==> src/rtl/trig_pkg.sv <==
// Shared constants, tdata1 field layout and the stored mcontrol fields of a trigger.
package trig_pkg;

  localparam logic [11:0] TSELECT = 12'h7A0;
  localparam logic [11:0] TDATA1  = 12'h7A1;
  localparam logic [11:0] TDATA2  = 12'h7A2;
  localparam logic [11:0] TDATA3  = 12'h7A3;
  localparam logic [11:0] TINFO   = 12'h7A4;

  localparam int unsigned TD1_DMODE      = 27;
  localparam int unsigned TD1_HIT        = 20;
  localparam int unsigned TD1_SELECT     = 19;
  localparam int unsigned TD1_ACTION_LSB = 12;
  localparam int unsigned TD1_CHAIN      = 11;
  localparam int unsigned TD1_MATCH_LSB  = 7;
  localparam int unsigned TD1_M          = 6;
  localparam int unsigned TD1_EXECUTE    = 2;
  localparam int unsigned TD1_STORE      = 1;
  localparam int unsigned TD1_LOAD       = 0;

  localparam logic [3:0] MATCH_EQ = 4'd0;
  localparam logic [3:0] MATCH_GE = 4'd2;
  localparam logic [3:0] MATCH_LT = 4'd3;

  localparam logic [3:0] ACTION_BKPT = 4'd0;
  localparam logic [3:0] ACTION_DBG  = 4'd1;

  localparam logic [31:0] TDATA1_RST = 32'h2000_0000;
  localparam logic [31:0] TINFO_VAL  = 32'h0000_0004;

  // Only the writable state of tdata1; type and reserved bits are constant.
  typedef struct packed {
    logic       dmode;
    logic       hit;
    logic       select;
    logic       action;
    logic       chain;
    logic [3:0] match_op;
    logic       m;
    logic       execute;
    logic       store;
    logic       load;
  } mcontrol_t;

  function automatic logic [31:0] mc_pack(input mcontrol_t mc);
    logic [31:0] r;
    r = TDATA1_RST;
    r[TD1_DMODE]              = mc.dmode;
    r[TD1_HIT]                = mc.hit;
    r[TD1_SELECT]             = mc.select;
    r[TD1_ACTION_LSB +: 4]    = {3'b000, mc.action};
    r[TD1_CHAIN]              = mc.chain;
    r[TD1_MATCH_LSB +: 4]     = mc.match_op;
    r[TD1_M]                  = mc.m;
    r[TD1_EXECUTE]            = mc.execute;
    r[TD1_STORE]              = mc.store;
    r[TD1_LOAD]               = mc.load;
    return r;
  endfunction

endpackage

==> src/rtl/trig_match.sv <==
// Single mcontrol comparator: checks pc and load/store value against tdata2.
module trig_match import trig_pkg::*; #(
  parameter int unsigned DATA_WIDTH = 32
) (
  input  logic                  m,
  input  logic                  execute,
  input  logic                  load,
  input  logic                  store,
  input  logic [3:0]            match_op,
  input  logic [DATA_WIDTH-1:0] tdata2,
  input  logic [DATA_WIDTH-1:0] pc,
  input  logic                  pc_valid,
  input  logic [DATA_WIDTH-1:0] ls_value,
  input  logic                  ls_valid,
  input  logic                  ls_store,
  output logic                  match_c
);

  function automatic logic cmp(input logic [3:0] op,
                               input logic [DATA_WIDTH-1:0] v,
                               input logic [DATA_WIDTH-1:0] t);
    case (op)
      MATCH_GE: return v >= t;
      MATCH_LT: return v < t;
      default:  return v == t;
    endcase
  endfunction

  logic pc_hit;
  logic ls_hit;

  always_comb begin
    pc_hit  = execute && pc_valid && cmp(match_op, pc, tdata2);
    ls_hit  = ((load && !ls_store) || (store && ls_store)) && ls_valid &&
              cmp(match_op, ls_value, tdata2);
    match_c = m && (pc_hit || ls_hit);
  end

endmodule

==> src/rtl/trigger_unit.sv <==
// NUM_TRIG mcontrol triggers with CSR access, chaining and a registered fire request.
// Define KRV_TRIG_DATA_MATCH_EN to add the ls_data port and data-value matching (select).
module trigger_unit import trig_pkg::*; #(
  parameter int unsigned NUM_TRIG   = 4,
  parameter int unsigned DATA_WIDTH = 32,
  parameter int unsigned TSEL_W     = (NUM_TRIG > 1) ? $clog2(NUM_TRIG) : 1
) (
  input  logic                  cpu_clk,
  input  logic                  cpu_rstn,
  input  logic [11:0]           csr_addr,
  input  logic                  csr_wr,
  input  logic                  csr_set,
  input  logic                  csr_clr,
  input  logic [DATA_WIDTH-1:0] csr_wdata,
  output logic [DATA_WIDTH-1:0] csr_rdata,
  input  logic                  dbg_mode,
  input  logic [DATA_WIDTH-1:0] pc,
  input  logic                  pc_valid,
  input  logic [DATA_WIDTH-1:0] ls_addr,
  input  logic                  ls_valid,
  input  logic                  ls_store,
`ifdef KRV_TRIG_DATA_MATCH_EN
  input  logic [DATA_WIDTH-1:0] ls_data,
`endif
  output logic                  trig_fire,
  output logic                  trig_action,
  output logic [TSEL_W-1:0]     trig_idx
);

  mcontrol_t             mc_q     [NUM_TRIG];
  logic [DATA_WIDTH-1:0] tdata2_q [NUM_TRIG];
  logic [TSEL_W-1:0]     tselect;

  mcontrol_t             cur_mc;
  mcontrol_t             mc_new;
  logic [DATA_WIDTH-1:0] wr_val;
  logic [31:0]           nv;
  logic                  protect;
  logic                  wr_tsel;
  logic                  wr_td1;
  logic                  wr_td2;
  logic [NUM_TRIG-1:0]   match_c;
  logic [NUM_TRIG-1:0]   hit_set;
  logic [NUM_TRIG-1:0]   run_mask;
  logic                  run_ok;
  logic                  fire_c;
  logic                  win_act;
  logic [TSEL_W-1:0]     win_idx;
  logic                  unused_bits;

  assign cur_mc = mc_q[tselect];

  always_comb begin
    csr_rdata = '0;
    case (csr_addr)
      TSELECT: csr_rdata = DATA_WIDTH'(tselect);
      TDATA1:  csr_rdata = DATA_WIDTH'(mc_pack(cur_mc));
      TDATA2:  csr_rdata = tdata2_q[tselect];
      TINFO:   csr_rdata = DATA_WIDTH'(TINFO_VAL);
      default: csr_rdata = '0;
    endcase
  end

  // Set/clear act on the current read value, before any field legalisation.
  assign wr_val  = csr_set ? (csr_rdata | csr_wdata) :
                   csr_clr ? (csr_rdata & ~csr_wdata) : csr_wdata;
  assign nv      = 32'(wr_val);
  assign protect = cur_mc.dmode & ~dbg_mode;
  assign wr_tsel = csr_wr && (csr_addr == TSELECT) && (wr_val < DATA_WIDTH'(NUM_TRIG));
  assign wr_td1  = csr_wr && (csr_addr == TDATA1) && !protect;
  assign wr_td2  = csr_wr && (csr_addr == TDATA2) && !protect;

  assign unused_bits = ^{nv[31:28], nv[26:21], nv[19:16], nv[5:3]};

  always_comb begin
    mc_new         = '0;
    mc_new.dmode   = dbg_mode ? nv[TD1_DMODE] : cur_mc.dmode;
    mc_new.hit     = nv[TD1_HIT];
`ifdef KRV_TRIG_DATA_MATCH_EN
    mc_new.select  = nv[TD1_SELECT];
`endif
    mc_new.action  = (nv[TD1_ACTION_LSB +: 4] == ACTION_DBG);
    mc_new.chain   = (tselect == TSEL_W'(NUM_TRIG - 1)) ? 1'b0 : nv[TD1_CHAIN];
    case (nv[TD1_MATCH_LSB +: 4])
      MATCH_GE, MATCH_LT: mc_new.match_op = nv[TD1_MATCH_LSB +: 4];
      default:            mc_new.match_op = MATCH_EQ;
    endcase
    mc_new.m       = nv[TD1_M];
    mc_new.execute = nv[TD1_EXECUTE];
    mc_new.store   = nv[TD1_STORE];
    mc_new.load    = nv[TD1_LOAD];
  end

`ifdef KRV_TRIG_DATA_MATCH_EN
  logic [DATA_WIDTH-1:0] ls_data_q;
  logic                  ls_valid_q;
  logic                  ls_store_q;

  // Load return data arrives late, so data matches run one stage behind.
  always_ff @(posedge cpu_clk or negedge cpu_rstn) begin
    if (!cpu_rstn) begin
      ls_data_q  <= '0;
      ls_valid_q <= 1'b0;
      ls_store_q <= 1'b0;
    end else begin
      ls_data_q  <= ls_data;
      ls_valid_q <= ls_valid;
      ls_store_q <= ls_store;
    end
  end
`endif

  for (genvar g = 0; g < NUM_TRIG; g++) begin : g_trig
    logic [DATA_WIDTH-1:0] ls_value;
    logic                  ls_v;
    logic                  ls_st;
    logic                  raw_match;

`ifdef KRV_TRIG_DATA_MATCH_EN
    assign ls_value = mc_q[g].select ? ls_data_q  : ls_addr;
    assign ls_v     = mc_q[g].select ? ls_valid_q : ls_valid;
    assign ls_st    = mc_q[g].select ? ls_store_q : ls_store;
`else
    assign ls_value = ls_addr;
    assign ls_v     = ls_valid;
    assign ls_st    = ls_store;
`endif

    trig_match #(.DATA_WIDTH(DATA_WIDTH)) u_match (
      .m        (mc_q[g].m),
      .execute  (mc_q[g].execute),
      .load     (mc_q[g].load),
      .store    (mc_q[g].store),
      .match_op (mc_q[g].match_op),
      .tdata2   (tdata2_q[g]),
      .pc       (pc),
      .pc_valid (pc_valid),
      .ls_value (ls_value),
      .ls_valid (ls_v),
      .ls_store (ls_st),
      .match_c  (raw_match)
    );

    assign match_c[g] = raw_match & ~dbg_mode;
  end

  // Walk chain runs; the first fully-matching run wins and is attributed to its tail.
  always_comb begin
    fire_c   = 1'b0;
    win_idx  = '0;
    win_act  = 1'b0;
    hit_set  = '0;
    run_ok   = 1'b1;
    run_mask = '0;
    for (int k = 0; k < NUM_TRIG; k++) begin
      run_mask[k] = 1'b1;
      run_ok      = run_ok & match_c[k];
      if (!mc_q[k].chain) begin
        if (run_ok && !fire_c) begin
          fire_c  = 1'b1;
          win_idx = TSEL_W'(k);
          win_act = mc_q[k].action;
          hit_set = run_mask;
        end
        run_ok   = 1'b1;
        run_mask = '0;
      end
    end
  end

  always_ff @(posedge cpu_clk or negedge cpu_rstn) begin
    if (!cpu_rstn) begin
      tselect <= '0;
      for (int i = 0; i < NUM_TRIG; i++) begin
        mc_q[i]     <= '0;
        tdata2_q[i] <= '0;
      end
    end else begin
      if (wr_tsel) tselect <= TSEL_W'(wr_val);
      for (int i = 0; i < NUM_TRIG; i++) begin
        if (wr_td1 && (tselect == TSEL_W'(i))) mc_q[i] <= mc_new;
        else if (hit_set[i])                   mc_q[i].hit <= 1'b1;
        if (wr_td2 && (tselect == TSEL_W'(i))) tdata2_q[i] <= wr_val;
      end
    end
  end

  always_ff @(posedge cpu_clk or negedge cpu_rstn) begin
    if (!cpu_rstn) begin
      trig_fire   <= 1'b0;
      trig_action <= 1'b0;
      trig_idx    <= '0;
    end else begin
      trig_fire   <= fire_c;
      trig_action <= win_act;
      trig_idx    <= win_idx;
    end
  end

endmodule

==> config.mk <==
export PLATFORM = ihp-sg13g2
export DESIGN_NAME = trigger_unit
export DESIGN_NICKNAME = d
export VERILOG_FILES = /design/src/rtl/trig_pkg.sv /design/src/rtl/trig_match.sv /design/src/rtl/trigger_unit.sv
export SDC_FILE = /design/constraint.sdc
export NUM_CORES = 1
export LEC_CHECK = 0
export BUFFER_PORTS_ARGS = -buffer_cell sg13g2_buf_4
export CAP_MARGIN = 20
export CORE_MARGIN = 20
export CORE_UTILIZATION = 50
export CTS_BUF_LIST = sg13g2_buf_8 sg13g2_buf_16
export CTS_CLUSTER_SIZE = 7
export DETAILED_ROUTE_END_ITERATION = 6
export PLACE_DENSITY = 0.66
export SYNTH_ARGS = -nofsm -noshare
export SYNTH_HDL_FRONTEND = slang
export SYNTH_SLANG_ARGS = --single-unit
==> constraint.sdc <==
create_clock -name cpu_clk -period 2.8 [get_ports cpu_clk]
set_clock_uncertainty 0.1 [all_clocks]
set_input_delay 0.7 -clock cpu_clk [delete_from_list [all_inputs] [get_ports cpu_clk]]
set_output_delay 0.7 -clock cpu_clk [all_outputs]
set_load 0.1 [all_outputs]
==> ihp-sg13g2_excerpts/config.mk <==
# Excerpt of ihp-sg13g2/config.mk
# The design's config.mk overrides what is set with ?=.
export DONT_USE_CELLS += \
sg13g2_lgcp_1 \
sg13g2_sighold \
sg13g2_slgcp_1 \
sg13g2_dfrbp_2
export IO_PLACER_V ?= Metal2
export IO_PLACER_H ?= Metal3
export CORE_MARGIN ?= 17.5
export PLACE_DENSITY ?= 0.65
export MIN_ROUTING_LAYER    ?= Metal2
export MAX_ROUTING_LAYER    ?= Metal5
==> ihp-sg13g2_excerpts/tech.lef <==
# Excerpt of ihp-sg13g2/lef/sg13g2_tech.lef
LAYER Metal1
  TYPE ROUTING ;
  DIRECTION HORIZONTAL ;
  PITCH 0.42 ;
  WIDTH 0.16 ;
END Metal1
LAYER Metal2
  TYPE ROUTING ;
  DIRECTION VERTICAL ;
  PITCH 0.48 ;
  WIDTH 0.20 ;
END Metal2
LAYER Metal3
  TYPE ROUTING ;
  DIRECTION HORIZONTAL ;
  PITCH 0.42 ;
  WIDTH 0.20 ;
END Metal3
LAYER Metal4
  TYPE ROUTING ;
  DIRECTION VERTICAL ;
  PITCH 0.48 ;
  WIDTH 0.20 ;
END Metal4
LAYER Metal5
  TYPE ROUTING ;
  DIRECTION HORIZONTAL ;
  PITCH 0.42 ;
  WIDTH 0.20 ;
END Metal5
# Excerpt of ihp-sg13g2/lef/sg13g2_stdcell.lef
SITE CoreSite
  CLASS CORE ;
  SIZE 0.48 BY 3.78 ;
END CoreSite
==> ihp-sg13g2_excerpts/setRC.tcl <==
# Excerpt of ihp-sg13g2/setRC.tcl
# Resistance in kohm and capacitance in pF, per um of wire. Final timing uses extracted values instead.
set_layer_rc -layer Metal2 -resistance 2.53519E-03 -capacitance 1.69121E-04
set_layer_rc -layer Metal3 -resistance 1.54329E-03 -capacitance 1.82832E-04
set_layer_rc -layer Metal4 -resistance 6.31424E-04 -capacitance 1.66454E-04
set_layer_rc -layer Metal5 -resistance 6.84051E-04 -capacitance 8.57431E-05
set_wire_rc -signal -resistance 2.07259E-03 -capacitance 1.73072E-04
set_wire_rc -clock -resistance 2.48603E-03 -capacitance 1.44812E-04
==> ihp-sg13g2_excerpts/cells.lib <==
/* An excerpt, not the whole library; the values are those that the flow read. It holds, for a
   selection of cell families, the type with the most total area after synthesis (run 1). Some cells
   of the worst setup path after synthesis (run 1) are included. Delay tables are given for some
   arcs of that path. Other cells, attributes and tables are omitted. */
/* ihp-sg13g2/lib/sg13g2_stdcell_typ_1p20V_25C.lib */
library (sg13g2_stdcell_typ_1p20V_25C) {
  delay_model : table_lookup;
  capacitive_load_unit (1,pf);
  leakage_power_unit : "1pW";
  time_unit : "1ns";
  voltage_unit : "1V";
  input_threshold_pct_fall : 50;
  input_threshold_pct_rise : 50;
  nom_temperature : 25;
  nom_voltage : 1.2;
  output_threshold_pct_fall : 50;
  output_threshold_pct_rise : 50;
  slew_lower_threshold_pct_fall : 20;
  slew_lower_threshold_pct_rise : 20;
  slew_upper_threshold_pct_fall : 80;
  slew_upper_threshold_pct_rise : 80;
  operating_conditions (sg13g2_stdcell_typ_1p20V_25C) {
    process : 1;
    temperature : 25;
    voltage : 1.2;
  }
  lu_table_template (TIMING_DELAY_7x7ds1) {
    variable_1 : input_net_transition;
    variable_2 : total_output_net_capacitance;
  }
  cell (sg13g2_and4_1) {
    area : 14.5152;
    pin (X) {
      direction : "output";
      function : "(A*B*C*D)";
      timing () {
        related_pin : "D";
        timing_sense : positive_unate;
        timing_type : combinational;
        cell_rise (TIMING_DELAY_7x7ds1) {
          index_1 ("0.0186, 0.0966, 0.174, 0.3294, 0.6408, 1.263, 2.5074");
          index_2 ("0.001, 0.0234, 0.039, 0.0648, 0.108, 0.18, 0.3");
          values ( \
            "0.139669, 0.222515, 0.268042, 0.340424, 0.460277, 0.659686, 0.992166", \
            "0.167619, 0.250848, 0.296248, 0.368772, 0.488779, 0.688332, 1.02136", \
            "0.188147, 0.272422, 0.317811, 0.390374, 0.51056, 0.710065, 1.04319", \
            "0.219707, 0.306693, 0.352879, 0.425586, 0.545731, 0.74549, 1.07782", \
            "0.266848, 0.358678, 0.406037, 0.478739, 0.599117, 0.799065, 1.13135", \
            "0.328531, 0.433812, 0.482444, 0.556144, 0.67682, 0.876498, 1.209", \
            "0.406744, 0.535035, 0.590055, 0.667628, 0.790693, 0.991839, 1.32368" \
          );
        }
      }
    }
    pin (A) {
      direction : "input";
      capacitance : 0.00236977;
    }
    pin (B) {
      direction : "input";
      capacitance : 0.00249579;
    }
    pin (C) {
      direction : "input";
      capacitance : 0.00249119;
    }
    pin (D) {
      direction : "input";
      capacitance : 0.00249915;
    }
  }
  cell (sg13g2_dfrbpq_1) {
    area : 48.9888;
    cell_leakage_power : 510.516;
    pin (Q) {
      direction : "output";
      function : "IQ";
    }
    pin (CLK) {
      direction : "input";
      capacitance : 0.00276968;
    }
    pin (D) {
      direction : "input";
      capacitance : 0.00141962;
    }
    pin (RESET_B) {
      direction : "input";
      capacitance : 0.00508666;
    }
    ff (IQ,IQN) {
      clear : "RESET_B'";
      clocked_on : "CLK";
      next_state : "D";
    }
  }
  cell (sg13g2_mux2_1) {
    area : 18.144;
    cell_leakage_power : 246.339;
    pin (X) {
      direction : "output";
      function : "(!S*A0)+(S*A1)";
    }
    pin (A0) {
      direction : "input";
      capacitance : 0.00278055;
    }
    pin (A1) {
      direction : "input";
      capacitance : 0.00288461;
    }
    pin (S) {
      direction : "input";
      capacitance : 0.00505031;
    }
  }
  cell (sg13g2_nor2b_1) {
    area : 9.072;
    pin (Y) {
      direction : "output";
      function : "!(A+!B_N)";
      timing () {
        related_pin : "B_N";
        timing_sense : positive_unate;
        timing_type : combinational;
        cell_rise (TIMING_DELAY_7x7ds1) {
          index_1 ("0.0186, 0.0966, 0.174, 0.3294, 0.6408, 1.263, 2.5074");
          index_2 ("0.001, 0.0234, 0.039, 0.0648, 0.108, 0.18, 0.3");
          values ( \
            "0.0718906, 0.203199, 0.292994, 0.441362, 0.689935, 1.10338, 1.79305", \
            "0.105429, 0.236985, 0.327056, 0.475574, 0.724119, 1.13847, 1.82787", \
            "0.126989, 0.258726, 0.348764, 0.49739, 0.746092, 1.15988, 1.85035", \
            "0.15766, 0.290193, 0.380441, 0.529099, 0.777586, 1.19165, 1.88131", \
            "0.199678, 0.335331, 0.425212, 0.574097, 0.822785, 1.23694, 1.92687", \
            "0.257633, 0.399417, 0.489182, 0.638048, 0.887326, 1.3009, 1.99071", \
            "0.33249, 0.488753, 0.578974, 0.728364, 0.977157, 1.39116, 2.08124" \
          );
        }
      }
    }
    pin (A) {
      direction : "input";
      capacitance : 0.00292348;
    }
    pin (B_N) {
      direction : "input";
      capacitance : 0.00226593;
    }
  }
  cell (sg13g2_o21ai_1) {
    area : 9.072;
    cell_leakage_power : 126.64;
    pin (Y) {
      direction : "output";
      function : "!((A1+A2)*B1)";
    }
    pin (A1) {
      direction : "input";
      capacitance : 0.00337155;
    }
    pin (A2) {
      direction : "input";
      capacitance : 0.0033406;
    }
    pin (B1) {
      direction : "input";
      capacitance : 0.00320963;
    }
  }
}
==> Word-level counts from Yosys, hierarchy flattened <==
Cells that the tools add are included.
{ "classes": {"eq_ne": 26, "addsub": 0, "n_lt_le_gt_ge": 18, "div_mod_pow": 0, "mul": 0, "shift": 0, "muxes": 64, "n_reduce_logical": 64, "bitwise_logic": 13} }
{ "op_table": {"columns": ["cell", "count"], "rows": [
  ["32-bit equality test", 8],
  ["32-bit greater-or-equal comparator", 8],
  ["32-bit less-than comparator", 8],
  ["32-bit two-way mux", 4],
  ["32-bit one-hot mux with 4 select lines", 1],
  ["32-bit binary-select mux with 2-bit select", 1],
  ["12-bit by 11-bit equality test with 1-bit output (second input constant)", 4],
  ["1-bit logical AND", 45],
  ["4-bit by 2-bit equality test with 1-bit output (second input constant)", 10],
  ["1-bit two-way mux", 34],
  ["32-bit AND", 1],
  ["32-bit by 3-bit less-than comparator with 1-bit output (second input constant)", 1],
  ["32-bit NOT", 1],
  ["32-bit bitwise OR", 1],
  ["4-bit two-way mux", 7],
  ["13-bit binary-select mux with 2-bit select", 1],
  ["13-bit two-way mux", 2],
  ["1-bit one-hot mux with 2 select lines", 8],
  ["2-bit two-way mux", 5],
  ["1-bit AND", 8],
  ["1-bit logical OR", 8],
  ["2-bit nonzero test", 4],
  ["1-bit zero test", 5],
  ["2-bit equality test (second input constant)", 2],
  ["8 further kinds", 8]
]} }
{ "word_totals": {"mem_bits_rw": 0, "latch_bits": 0, "regBits": 182, "out_inout_bits": 36, "memories": 0, "romBits": 0} }

==> Logic depth before layout (Yosys ltp) <==
Gate-level depths: netlist (run 1).
{ "logic_depth": {"ltp_word": 24, "ltp_mapped": 16, "depth_no_buf": 12} }

==> By module <==
From an unflattened synthesis (run 1), not the netlist that was laid out.
{ "unflattened": {"hier_cells": 2086, "area_unflattened_um2": 28310.8} }
{ "modules_own_cells": {"columns": ["module", "cells_per_inst", "seq_area_each_um2", "n_inst", "area_per_inst_um2"], "rows": [
  ["trigger_unit", 954, 8524.1, 1, 16902.6],
  ["trig_match", 283, 0.0, 4, 2852.0]
]} }

==> Worst setup path before layout (run 1) <==
No wires, ideal clock.
{ "synth_path": {"path_type": "in2reg", "from": "input port csr_addr[9]", "to": "register mc_q[30] (netlist name)", "path_buffers": 3, "path_slack_ns": -0.308, "t_required_ns": 2.571, "stages": 14, "t_arrival_ns": 2.879, "setup_time_ns": 0.129, "path_cell_list": "and4_1 -> nand3b_1 -> nor4_1 -> nor2b_1 -> nand2_1 -> buf_1 -> o21ai_1 -> o21ai_1 -> buf_2 -> nand2b_1 -> buf_1 -> nor2_1 -> nand2_1 -> o21ai_1"} }
{ "synth_via": {"elab_chain_cells": 8} }
{ "synth_lines": {"columns": ["item", "line_no", "rtl"], "rows": [
  ["start: declaration", "trigger_unit.sv:10", "input logic [11:0] csr_addr,"],
  ["12-bit by 11-bit equality test with 1-bit output", "trigger_unit.sv:55", "case (csr_addr)"],
  ["32-bit one-hot mux with 4 select lines (*)", "trigger_unit.sv:55", null],
  ["via csr_rdata[8]", "trigger_unit.sv:15", "output logic [DATA_WIDTH-1:0] csr_rdata,"],
  ["32-bit AND", "trigger_unit.sv:66", "csr_clr ? (csr_rdata & ~csr_wdata) : csr_wdata;"],
  ["32-bit two-way mux", "trigger_unit.sv:66", null],
  ["32-bit two-way mux (*)", "trigger_unit.sv:65", "assign wr_val = csr_set ? (csr_rdata | csr_wdata) :"],
  ["4-bit by 2-bit equality test with 1-bit output", "trigger_unit.sv:84", "case (nv[TD1_MATCH_LSB +: 4])"],
  ["2-bit OR reduction (*)", "trigger_unit.sv:84", null],
  ["4-bit two-way mux (*)", "trigger_unit.sv:84", null],
  ["end signal: indexed assignment", "trigger_unit.sv:181", "if (wr_td1 && (tselect == TSEL_W'(i))) mc_q[i] <= mc_new;"],
  ["end: declaration", "trigger_unit.sv:30", "mcontrol_t mc_q [NUM_TRIG];"]
]} }
The timed path passes the listed nets; every way through them passes the cells marked *.
A chain may end at the register's enable or synchronous reset.

==> Worst setup path in the final report (run 1) <==
{ "layout_path": {"from": "input port csr_addr[9]", "to": "output port csr_rdata[1]"} }
{ "layout_via": {"elab_chain_cells": 2} }
{ "layout_lines": {"columns": ["item", "line_no"], "rows": [
  ["12-bit by 11-bit equality test with 1-bit output", "trigger_unit.sv:55"],
  ["32-bit one-hot mux with 4 select lines (*)", "trigger_unit.sv:55"],
  ["end: declaration", "trigger_unit.sv:15"]
]} }
Mark *: on every way between the ends. The rest lies on a longest branch, timed or not.

==> Cells and area after synthesis (run 1), for the excerpt's cell types <==
{ "synth_cell_usage": {"columns": ["cell_type", "count", "total_area_um2"], "rows": [
  ["dfrbpq_1", 174, 8524.1],
  ["mux2_1", 113, 2050.3],
  ["o21ai_1", 192, 1741.8],
  ["nor2b_1", 128, 1161.2],
  ["and4_1", 9, 130.6],
  ["other types (32)", 1518, 15546.2],
  ["all cells", 2134, 29154.2]
]} }

==> Worst setup path after synthesis (run 1), arc by arc <==
No wires, ideal clock.
{ "synth_path_start": {"path_type": "in2reg", "port_arrival_ns": 0.7000} }
{ "synth_path_arcs": {"columns": ["cell_type", "pins", "edge_in_out", "in_slew_ns", "load_cap_pF", "cell_delay_ns", "out_arrival_ns"], "rows": [
  ["and4_1", "D to X", "rise to rise", 0.0000, 0.0031, 0.1407, 0.8407],
  ["nand3b_1", "B to Y", "rise to fall", 0.0389, 0.0027, 0.0734, 0.9141],
  ["nor4_1", "D to Y", "fall to rise", 0.0526, 0.0074, 0.1590, 1.0731],
  ["nor2b_1", "B_N to Y", "rise to rise", 0.1865, 0.0080, 0.1707, 1.2439],
  ["nand2_1", "A to Y", "rise to fall", 0.0857, 0.0022, 0.0558, 1.2997],
  ["buf_1", "A to X", "fall to fall", 0.0384, 0.0230, 0.1155, 1.4152],
  ["o21ai_1", "A1 to Y", "fall to rise", 0.0787, 0.1035, 0.7992, 2.2144],
  ["o21ai_1", "A2 to Y", "rise to fall", 1.0244, 0.0026, 0.1326, 2.3470],
  ["buf_2", "A to X", "fall to fall", 0.1344, 0.0180, 0.1327, 2.4797],
  ["nand2b_1", "A_N to Y", "fall to fall", 0.0439, 0.0022, 0.0784, 2.5580],
  ["buf_1", "A to X", "fall to fall", 0.0352, 0.0155, 0.0955, 2.6536],
  ["nor2_1", "B to Y", "fall to rise", 0.0569, 0.0119, 0.1139, 2.7675],
  ["nand2_1", "B to Y", "rise to fall", 0.1194, 0.0031, 0.0744, 2.8418],
  ["o21ai_1", "B1 to Y", "fall to rise", 0.0487, 0.0014, 0.0370, 2.8788]
]} }
{ "synth_path_end": {"t_arrival_ns": 2.8788, "t_required_ns": 2.5707, "path_slack_ns": -0.3081} }

==> out/metrics.cfg, run 1 <==
[setup_path]
crit_type = primary input to primary output
crit_path_start = csr_addr[9]
end_kind = primary output
cp_max_fo = 4
cp_slowest_cell = nor4_2
cp-endpoint = csr_rdata[1]
r2r_end = tselect[1]
rr_worst_depth = 11
rr_startpoint = tselect[0]
max_stage_delay_ns = 0.20
crit_top_cell = buf_8
cp-start-kind = primary input
path_cells = buf_8 -> and4_1 -> nand3b_1 -> nor4_2 -> nor2b_2 -> and2_2 -> buf_1 -> buf_2 -> a22oi_1 -> nand2_2 -> buf_8
worstPathRequired_ns = 2.00
worstPathArrival_ns = 2.02
r2r_slack_ns = 0.14

[detailed_routing]
drtPass1Iterations = 5
vias_per_cell = 6.91
routed_wl_mm = 84.7
wire_per_inst_um = 35.2
first_iter_violations = 1274
vias = 16600
drc = 0
final_antenna_net_count = 0

[timing]
worstMarginPinSlew_ns = 0.536
holdWs_ns = 0.203
setup_ws_ns = -0.0230
max_slew_margin = 0.786
fin_crit_ns = 2.82
rsz0062_at_grt = true
setup_viol = 3
hold_violations = 0
fmax_ghz = 0.354
finalCritPeriodShare = 1.01
drv_fanout = 1
fin_setup_tns_ns = -0.0501
finalMaxSlewViolations = 0

[floorplan]
die_w_um = 281
die_y_um = 281
tapCellCount = 0
io_pins = 153
rows = 63
core_sq_mm = 0.0574
die_area_sq_mm = 0.0792
initial_core_util = 0.508

[flow_run]
maxCapViolCount = 0

[clocking]
clock_sinks = 174
clockRootBuffer = buf_8
clk_latency_ns = 0.38
postCtsHoldBufs = 0
cts.reportedPaths.clkPinSlew_ns = 0.03
cts-htree-levels = 5
cts_buffers = 49
clockBufferDepth = 3
cts_tree = built

[synthesis]
synth_nets = 2251
yosysUniqueCellTypes = 37
synth-seq-cells = 174
synth_top_area_cell = dfrbpq_1
avgSynthCellArea_sq_um = 13.7
synthCells = 2134
syn-cell-area_sq_mm = 0.0292
synth-main-ff-cell = dfrbpq_1
seq_area_frac_synth = 0.292
synthTopCellsByArea = dfrbpq_1 29%, mux2_1 7.0%, o21ai_1 6.0%
yosys_warnings = 1
yosys.area.top_type_share = 0.292

[cells_and_area]
antenna_cells = 0
synthToLayoutAreaGrowth_pct = 17.3
final_nets = 2510
n_fill_cell = 3089
layout-drive-gt1-share = 0.149

[grt]
antenna_found_initial = 0
grt_max_degree = 17
grt-ovfl-total = 0
grt_pass1_wl_mm = 124
first_global_vias = 16000
track_usage = 0.136

[pwr]
power_frac_seq = 0.504
p_comb_frac = 0.101
swShare = 0.195
p_leak_nw = 1670
powerDensity_mw_per_mm2 = 195
power_frac_clock = 0.395
p_int_w = 0.00536
vdd_drop_max_mv = 2.49
net-switching-power_w = 0.00130

[placed_design]
hpwl_mm = 69.1
io_buffers = 152
place_ws_ns = -0.605
place_congestion = 0.582

[run_status]
violations = fanout limit, setup timing
outcome = complete, but fails checks

[hold_path]
min_path_type = flop to flop

==> critical path: cells and delay by family <==
family	cells	cell delay (ns)
buffers and inverters	4	0.33
AO/OA/AOI/OAI	1	0.09
AND/OR/NAND/NOR	6	0.90
==> cell families (layout without fill, tap and decap cells) <==
family,count (synthesis),after routing,synth area share
and+or+nand+nor,838,838,0.258
buffers and inverters,422,693,0.110
AOI/OAI and AO/OA,381,381,0.133
DFF,174,174,0.292
xor gates and xnor gates,162,162,0.0807
muxes,157,157,0.127
==> metrics by stage <==
stage | instances | power [W] | instance area, sq um | utilization
finish | 2405 | 0.00667 | 34200 | 0.596
global route | 2405 | 0.00681 | 34200 | 0.596
CTS | 2397 | 0.00664 | 33900 | 0.590
detailed placement | 2332 | 0.00405 | 31900 | 0.557
global placement | 2332 | 0.00404 | 31900 | 0.557
floorplan | 2134 | 0.00375 | 29200 | -
==> timing repair <==
item,4_1_cts,5_1_grt
setup buffers,2,9
resized for setup,41,34
pin swaps,4,10
setup endpoints to repair,32,35
==> final cells by class <==
class / count / area [sq um] / share of cell area
clock inverters: 14 / 76.2 / 0.00223
inverters: 128 / 709 / 0.0207
repair buffers: 502 / 5860 / 0.171
flip-flops and latches: 174 / 8530 / 0.249
multi-input cells: 1538 / 17500 / 0.513
clock buffers: 49 / 1500 / 0.0440
==> how the worst min path moves through the flow <==
stage                   from        to  depth (start not counted)
floorplan            mc_q[8]   mc_q[8]                          1
global placement    mc_q[29]  mc_q[29]                          2
detailed placement  mc_q[26]  mc_q[26]                          2
CTS                 mc_q[26]  mc_q[26]                          2
global route        mc_q[26]  mc_q[26]                          2
finish              mc_q[14]  mc_q[14]                          2
==> cell usage in the layout, fill, tap and decap left out, types with 61 or more instances in the layout <==
cell	count
nand4_1	61
nor2_1	80
nand2b_1	143
o21ai_1	192
dfrbpq_1	173
inv_1	139
buf_2	64
nand2_1	184
buf_8	82
xnor2_1	111
buf_1	240
a21oi_1	84
nor2b_1	126
mux2_1	113
buf_4	142
==> per-layer routing <==
metal   vias up  global-route usage  routed length (um)
Metal1     7889                   -                   -
Metal3      870               0.218               38000
Metal4       20             0.00925                6320
Metal2     7844               0.330               40300
Metal5        -                   0                  99
==> state kept, by name (all words and copies together), names as in the netlist <==
name / flops
mc_q: 40
tdata2_q: 128
trig_action: 1
trig_fire: 1
trig_idx: 2
tselect: 2
==> cell usage after synthesis, types with 50 or more instances <==
cell type	instances
xnor2_1	111
nor2_1	81
xor2_1	51
a21oi_1	84
nand2b_1	143
nand3_1	50
inv_1	128
buf_1	225
dfrbpq_1	174
mux2_1	113
nor2b_1	128
nand4_1	61
a221oi_1	50
o21ai_1	192
nand2_1	195
==> power by group through the flow <==
stage                     logic [W]  clock network (W)  registers (W)
after CTS                  0.000659            0.00262        0.00336
after global routing       0.000722            0.00273        0.00336
final                      0.000671            0.00263        0.00336
after floorplan            0.000356                  0        0.00340
after global placement     0.000640                  0        0.00340
after detailed placement   0.000652                  0        0.00340
Power figures use the tool's default switching activity.
==> run 2, diff against run 1 <==
Settings changed: CELL_PAD_IN_SITES_DETAIL_PLACEMENT from default to 2, CELL_PAD_IN_SITES_GLOBAL_PLACEMENT from default to 2, CORE_UTILIZATION 50 to 40, PLACE_DENSITY 0.66 to 0.81, SETUP_SLACK_MARGIN from default to 0.15.
==> run 2 against run 1 <==
The run still ends with fanout limit, setup timing unresolved. Die area grew 21%. Wire length grew 32%. Non-clock buffer count grew 47. Sequential share of layout area shrank 0.83 points. Combinational power grew 12%. Setup slack lost 0.11 ns. Critical path depth shrank 1. Largest cell class unchanged. Highest routed layer unchanged.
==> out/metrics.cfg, run 2 (same netlist as run 1, synthesis figures left out) <==
[run_status]
outcome = complete, but fails checks  ; unchanged
violations = fanout limit, setup timing  ; unchanged

[clocking]
clockRootBuffer = buf_8  ; unchanged
clock_sinks = 174  ; unchanged
clockBufferDepth = 3  ; unchanged
cts_buffers = 49  ; unchanged
cts-htree-levels = 5  ; unchanged
clk_latency_ns = 0.39  ; was 0.38 ns
cts.reportedPaths.clkPinSlew_ns = 0.03  ; about the same
cts_tree = built  ; unchanged
postCtsHoldBufs = 0  ; unchanged

[pwr]
vdd_drop_max_mv = 7.00  ; was 2.49 mV
p_leak_nw = 2460  ; was 1670 nW
powerDensity_mw_per_mm2 = 192  ; was 195 mW/mm^2
p_total_w = 0.00679  ; was 0.00667 W

[grt]
track_usage = 0.139  ; was 0.136
grt_max_degree = 17  ; unchanged
antenna_found_initial = 0  ; unchanged
first_global_vias = 17500  ; was 16000
grt-ovfl-total = 0  ; unchanged
grt_pass1_wl_mm = 151  ; was 124 mm

[timing]
hold_violations = 0  ; unchanged
finalCritPeriodShare = 1.05  ; was 1.01
fin_crit_ns = 2.93  ; was 2.82 ns
rsz0062_at_grt = true  ; unchanged
fmax_ghz = 0.341  ; was 0.354 GHz
finalMaxSlewViolations = 0  ; unchanged
max_slew_margin = 0.841  ; was 0.786
setup_ws_ns = -0.134  ; was -0.0230 ns
holdWs_ns = 0.199  ; was 0.203 ns
drv_fanout = 1  ; unchanged
worstMarginPinSlew_ns = 0.399  ; was 0.536 ns
setup_viol = 25  ; was 3

[placed_design]
io_buffers = 152  ; unchanged
hpwl_mm = 82.4  ; was 69.1 mm
place_congestion = 0.554  ; was 0.582
place_ws_ns = -0.533  ; was -0.605 ns

[flow_run]
maxCapViolCount = 0  ; unchanged

[detailed_routing]
first_iter_violations = 1359  ; was 1274
drtPass1Iterations = 5  ; unchanged
final_antenna_net_count = 0  ; unchanged
drc = 0  ; unchanged
vias = 18000  ; was 16600
wire_per_inst_um = 45.6  ; was 35.2 um
routed_wl_mm = 112  ; was 84.7 mm
vias_per_cell = 7.33  ; was 6.91

[setup_path]
worstPathArrival_ns = 2.13  ; was 2.02 ns
crit_path_start = csr_addr[7]  ; was csr_addr[9]
cp_slowest_cell = o21ai_1  ; was nor4_2
rr_startpoint = tdata2_q[114]  ; was tselect[0]
cp-start-kind = primary input  ; unchanged
crit_top_cell = buf_8  ; unchanged
crit_type = primary input to primary output  ; unchanged
cp_max_fo = 7  ; was 4
worstPathRequired_ns = 2.00  ; about the same
max_stage_delay_ns = 0.33  ; was 0.20 ns
path_cells = buf_16 -> and4_1 -> nand3b_1 -> nor4_2 -> nor2b_2 -> buf_2 -> nand2_2 -> buf_8 -> o21ai_1 -> buf_8  ; was buf_8 -> and4_1 -> nand3b_1 -> nor4_2 -> nor2b_2 -> and2_2 -> buf_1 -> buf_2 -> a22oi_1 -> nand2_2 -> buf_8
end_kind = primary output  ; unchanged

[floorplan]
core_sq_mm = 0.0714  ; was 0.0574 sq mm
initial_core_util = 0.408  ; was 0.508
die_area_sq_mm = 0.0961  ; was 0.0792 sq mm
die_y_um = 310  ; was 281 um
io_pins = 153  ; unchanged
die_w_um = 310  ; was 281 um
rows = 70  ; was 63
tapCellCount = 0  ; unchanged

[cells_and_area]
final_common_cell = buf_1  ; unchanged
antenna_cells = 0  ; unchanged
layout-drive-gt1-share = 0.168  ; was 0.149
mostFrequentLayoutCells = 268 x buf_1, 192 x o21ai_1, 183 x nand2_1, 168 x dfrbpq_1, 145 x buf_4  ; was 240 x buf_1, 192 x o21ai_1, 184 x nand2_1, 173 x dfrbpq_1, 143 x nand2b_1
largest_register = tdata2_q  ; unchanged
multi_input_area_sq_mm = 0.0177  ; was 0.0175 sq mm
seq_area_sq_mm = 0.00853  ; about the same
n_fill_cell = 4537  ; was 3089
synthToLayoutAreaGrowth_pct = 21.5  ; was 17.3%
reg.largest.list = tdata2_q: 128 flops, mc_q: 40 flops  ; unchanged
final_nets = 2557  ; was 2510
largest_reg_flops = 128  ; unchanged
final_util = 0.496  ; was 0.596

[hold_path]
min_path_type = flop to flop  ; unchanged
holdCritStartpoint = mc_q[39]  ; was mc_q[14]

==> run 2: cell count changes in the layout (fill, tap and decap cells not counted), moves of 4 or more <==
| cell | previous run | this run |
|---|---|---|
| buf_1 | 240 | 268 |
| dfrbpq_1 | 173 | 168 |
| inv_1 | 139 | 135 |
| buf_16 | 23 | 43 |
| nor4_1 | 40 | 33 |
| nor2_2 | 2 | 6 |
| nor2_1 | 80 | 76 |
| nor4_2 | 4 | 11 |
| buf_8 | 82 | 77 |
| dfrbpq_2 | 1 | 6 |
==> run 2: layout make-up <==
type | count | share of cell area
sequential | 174 | 0.241
timing repair buffer | 549 | 0.195
clock buffer | 49 | 0.0425
inverter | 128 | 0.0205
multi-input combinational | 1538 | 0.499
clock inverter | 14 | 0.00215
==> run 2: metrics by stage <==
stage               TNS (ns)  instance area [sq um]  instances
global placement       -5.90                  31900       2331
finish                 -1.17                  35400       2452
global route           -2.80                  35400       2452
detailed placement     -7.83                  31900       2331
CTS                   -0.127                  34800       2422
floorplan              -2.81                  29300       2134
==> run 2: path summary, 6_finish.rpt <==
path | cells past startpoint | to | slack, ns
worst min register to register | 2 | mc_q[39] | 0.20
max in group asynchronous | 4 | tdata2_q[112] | 1.44
min in group asynchronous | 1 | tdata2_q[33] | 0.48
worst max register to register | 16 | trig_idx[1] | -0.05
worst min-delay path | 2 | mc_q[39] | 0.20
worst max-delay path | 10 | csr_rdata[12] | -0.13
==> run 2: routing by layer <==
metal / up-vias / track usage / wire length, um
Metal3: 838 / 0.215 / 47300
Metal5: - / 0 / 128
Metal2: 9113 / 0.347 / 57200
Metal1: 8002 / - / -
Metal4: 14 / 0.00744 / 7130
==> run 2: power by group <==
group	internal (W)	total [W]	switching [W]
logic	0.000308	0.000752	0.000443
clock network	0.00171	0.00268	0.000958
registers	0.00336	0.00336	0.00000270
total	0.00538	0.00679	0.00140
==> run 2: what timing repair did <==
item,CTS,global route
gates resized for setup,116,52
setup buffers,28,30
cloned,0,0
endpoints found under the setup margin,40,42
pin swaps,31,40
==> run 2: critical path, delay by kind of cell <==
family                 cells  cell delay [ns]
AO/OA/AOI/OAI              1             0.33
AND/OR/NAND/NOR            5             0.64
buffers and inverters      4             0.47
==> run 3, diff against run 2 <==
Settings changed: CORE_ASPECT_RATIO from default to 1.2, SLEW_MARGIN from default to 10.
==> run 3 against run 2 <==
The flow still finishes with violations (fanout limit, setup timing). Global-route usage is 0.059 points lower. Worst hold slack improved by 0.0021 ns. Die area hardly changed. First-iteration DRC count rose by 25%. Wire length shrank 1.9%. Combinational power decreased by 2%. Setup slack improved by 0.027 ns. Largest cell class unchanged.
==> out/metrics.cfg, run 3 (same netlist as run 1, synthesis figures left out) <==
[run_status]
violations = fanout limit, setup timing  ; unchanged
outcome = complete, but fails checks  ; unchanged

[detailed_routing]
final_antenna_net_count = 0  ; unchanged
drc = 0  ; unchanged
metal4WireLength_mm = 11.0  ; was 7.13 mm
first_iter_violations = 1696  ; was 1359
vias_per_cell = 7.46  ; was 7.33
wire_per_inst_um = 45.0  ; was 45.6 um
drtPass1Iterations = 5  ; unchanged
vias = 18200  ; was 18000
wl_metal2_mm = 57.7  ; was 57.2 mm
routed_wl_mm = 110  ; was 112 mm
wl_metal3_mm = 40.9  ; was 47.3 mm

[timing]
setup_ws_ns = -0.107  ; was -0.134 ns
finalCritPeriodShare = 1.04  ; was 1.05
fin_crit_ns = 2.91  ; was 2.93 ns
worstMarginPinSlew_ns = 0.387  ; was 0.399 ns
fmax_ghz = 0.344  ; was 0.341 GHz
hold_violations = 0  ; unchanged
rsz0062_at_grt = true  ; unchanged
setup_viol = 30  ; was 25
max_slew_margin = 0.845  ; was 0.841
drv_fanout = 1  ; unchanged
finalMaxSlewViolations = 0  ; unchanged

[grt]
antenna_found_initial = 0  ; unchanged
grt_max_degree = 17  ; unchanged
grt_pass1_wl_mm = 149  ; was 151 mm
first_global_vias = 17400  ; was 17500
track_usage = 0.138  ; was 0.139
grt-ovfl-total = 0  ; unchanged

[floorplan]
rows = 77  ; was 70
die_w_um = 286  ; was 310 um
tapCellCount = 0  ; unchanged
initial_core_util = 0.407  ; was 0.408
die_area_sq_mm = 0.0962  ; was 0.0961 sq mm
io_pins = 153  ; unchanged
core_sq_mm = 0.0717  ; was 0.0714 sq mm
die_y_um = 336  ; was 310 um

[cells_and_area]
mostFrequentLayoutCells = 257 x buf_1, 192 x o21ai_1, 185 x nand2_1, 174 x dfrbpq_1, 141 x nand2b_1  ; was 268 x buf_1, 192 x o21ai_1, 183 x nand2_1, 168 x dfrbpq_1, 145 x buf_4
n_fill_cell = 4551  ; was 4537
final_common_cell = buf_1  ; unchanged
reg.largest.list = tdata2_q: 128 flops, mc_q: 40 flops  ; unchanged
final_nets = 2545  ; was 2557
largest_register = tdata2_q  ; unchanged
largest_reg_flops = 128  ; unchanged
layout-drive-gt1-share = 0.166  ; was 0.168
synthToLayoutAreaGrowth_pct = 22.9  ; was 21.5%
antenna_cells = 0  ; unchanged

[pwr]
p_total_w = 0.00781  ; was 0.00679 W
vdd_drop_max_mv = 11.6  ; was 7.00 mV
powerDensity_mw_per_mm2 = 218  ; was 192 mW/mm^2
p_leak_nw = 2470  ; was 2460 nW

[hold_path]
min_path_type = flop to flop  ; unchanged
holdPathStages = 2  ; unchanged

[clocking]
postCtsHoldBufs = 0  ; unchanged
clockBufferDepth = 3  ; unchanged
cts-htree-levels = 5  ; unchanged
cts.reportedPaths.clkPinSlew_ns = 0.02  ; was 0.03 ns
clockRootBuffer = buf_16  ; was buf_8
cts_tree = built  ; unchanged
clock_sinks = 174  ; unchanged
clk_latency_ns = 0.30  ; was 0.39 ns
cts_buffers = 49  ; unchanged

[setup_path]
worstPathRequired_ns = 2.00  ; about the same
worstPathArrival_ns = 2.11  ; was 2.13 ns
rr_worst_depth = 16  ; unchanged
cp_max_fo = 7  ; unchanged
crit_type = primary input to primary output  ; unchanged
cp-start-kind = primary input  ; unchanged
end_kind = primary output  ; unchanged

[placed_design]
place_ws_ns = -0.334  ; was -0.533 ns
hpwl_mm = 78.2  ; was 82.4 mm
io_buffers = 152  ; unchanged
place_congestion = 0.510  ; was 0.554

[flow_run]
maxCapViolCount = 0  ; unchanged

run 3: critical path: stages:
cell	delay, ns
buf_16	0.05
and4_1	0.16
nand3b_1	0.13
nor4_2	0.16
nor2b_2	0.19
buf_1	0.09
buf_2	0.08
nand2_2	0.06
buf_8	0.09
o21ai_1	0.22
buf_8	0.18
run 3: cell type report:
class	instances	area [sq um]	area share
clock buffer	49	2220	0.0620
timing repair buffer	537	6610	0.184
sequential	174	8520	0.238
multi-input combinational	1538	17700	0.494
inverter	128	720	0.0201
clock inverter	14	76.2	0.00213
run 3: stage by stage:
step	util	area (sq um)	instances	TNS (ns)	hold WS [ns]
2_1_floorplan	-	29300	2134	-2.81	0.165
3_3_place_gp	0.442	31700	2308	-1.71	0.185
3_5_place_dp	0.442	31700	2308	-2.71	0.193
4_1_cts	0.489	35000	2406	0	0.199
5_1_grt	0.500	35800	2440	-4.57	0.227
6_report	0.500	35800	2440	-1.29	0.202
run 3: repair_timing:
item | 4_1_cts | 5_1_grt
setup buffers | 35 | 34
pin swaps | 20 | 35
resized for setup | 84 | 67
endpoints found under the setup margin | 39 | 56
run 3: worst paths after layout:
path	from	to	slack, ns
worst min register to register	mc_q[40]	mc_q[40]	0.20
min in group asynchronous	cpu_rstn	mc_q[5]	0.72
worst max-delay path	csr_addr[9]	csr_rdata[12]	-0.11
worst min-delay path	mc_q[40]	mc_q[40]	0.20
max in group asynchronous	cpu_rstn	tdata2_q[19]	1.29
worst max register to register	tdata2_q[124]	trig_action	0.08
run 3: report_power, final:
part / internal (W) / switching, W / total [W]
Clock: 0.00255 / 0.00115 / 0.00370
Sequential: 0.00337 / 0.00000280 / 0.00337
Combinational: 0.000307 / 0.000432 / 0.000739
Total: 0.00623 / 0.00158 / 0.00781
run 3: metal layers:
metal   GRT usage  vias to the layer above  share of wire
Metal1          -                     7987              -
Metal2      0.374                     9103           0.53
Metal3      0.187                     1105           0.37
Metal4     0.0126                       18           0.10
Metal5          0                        -        0.00067
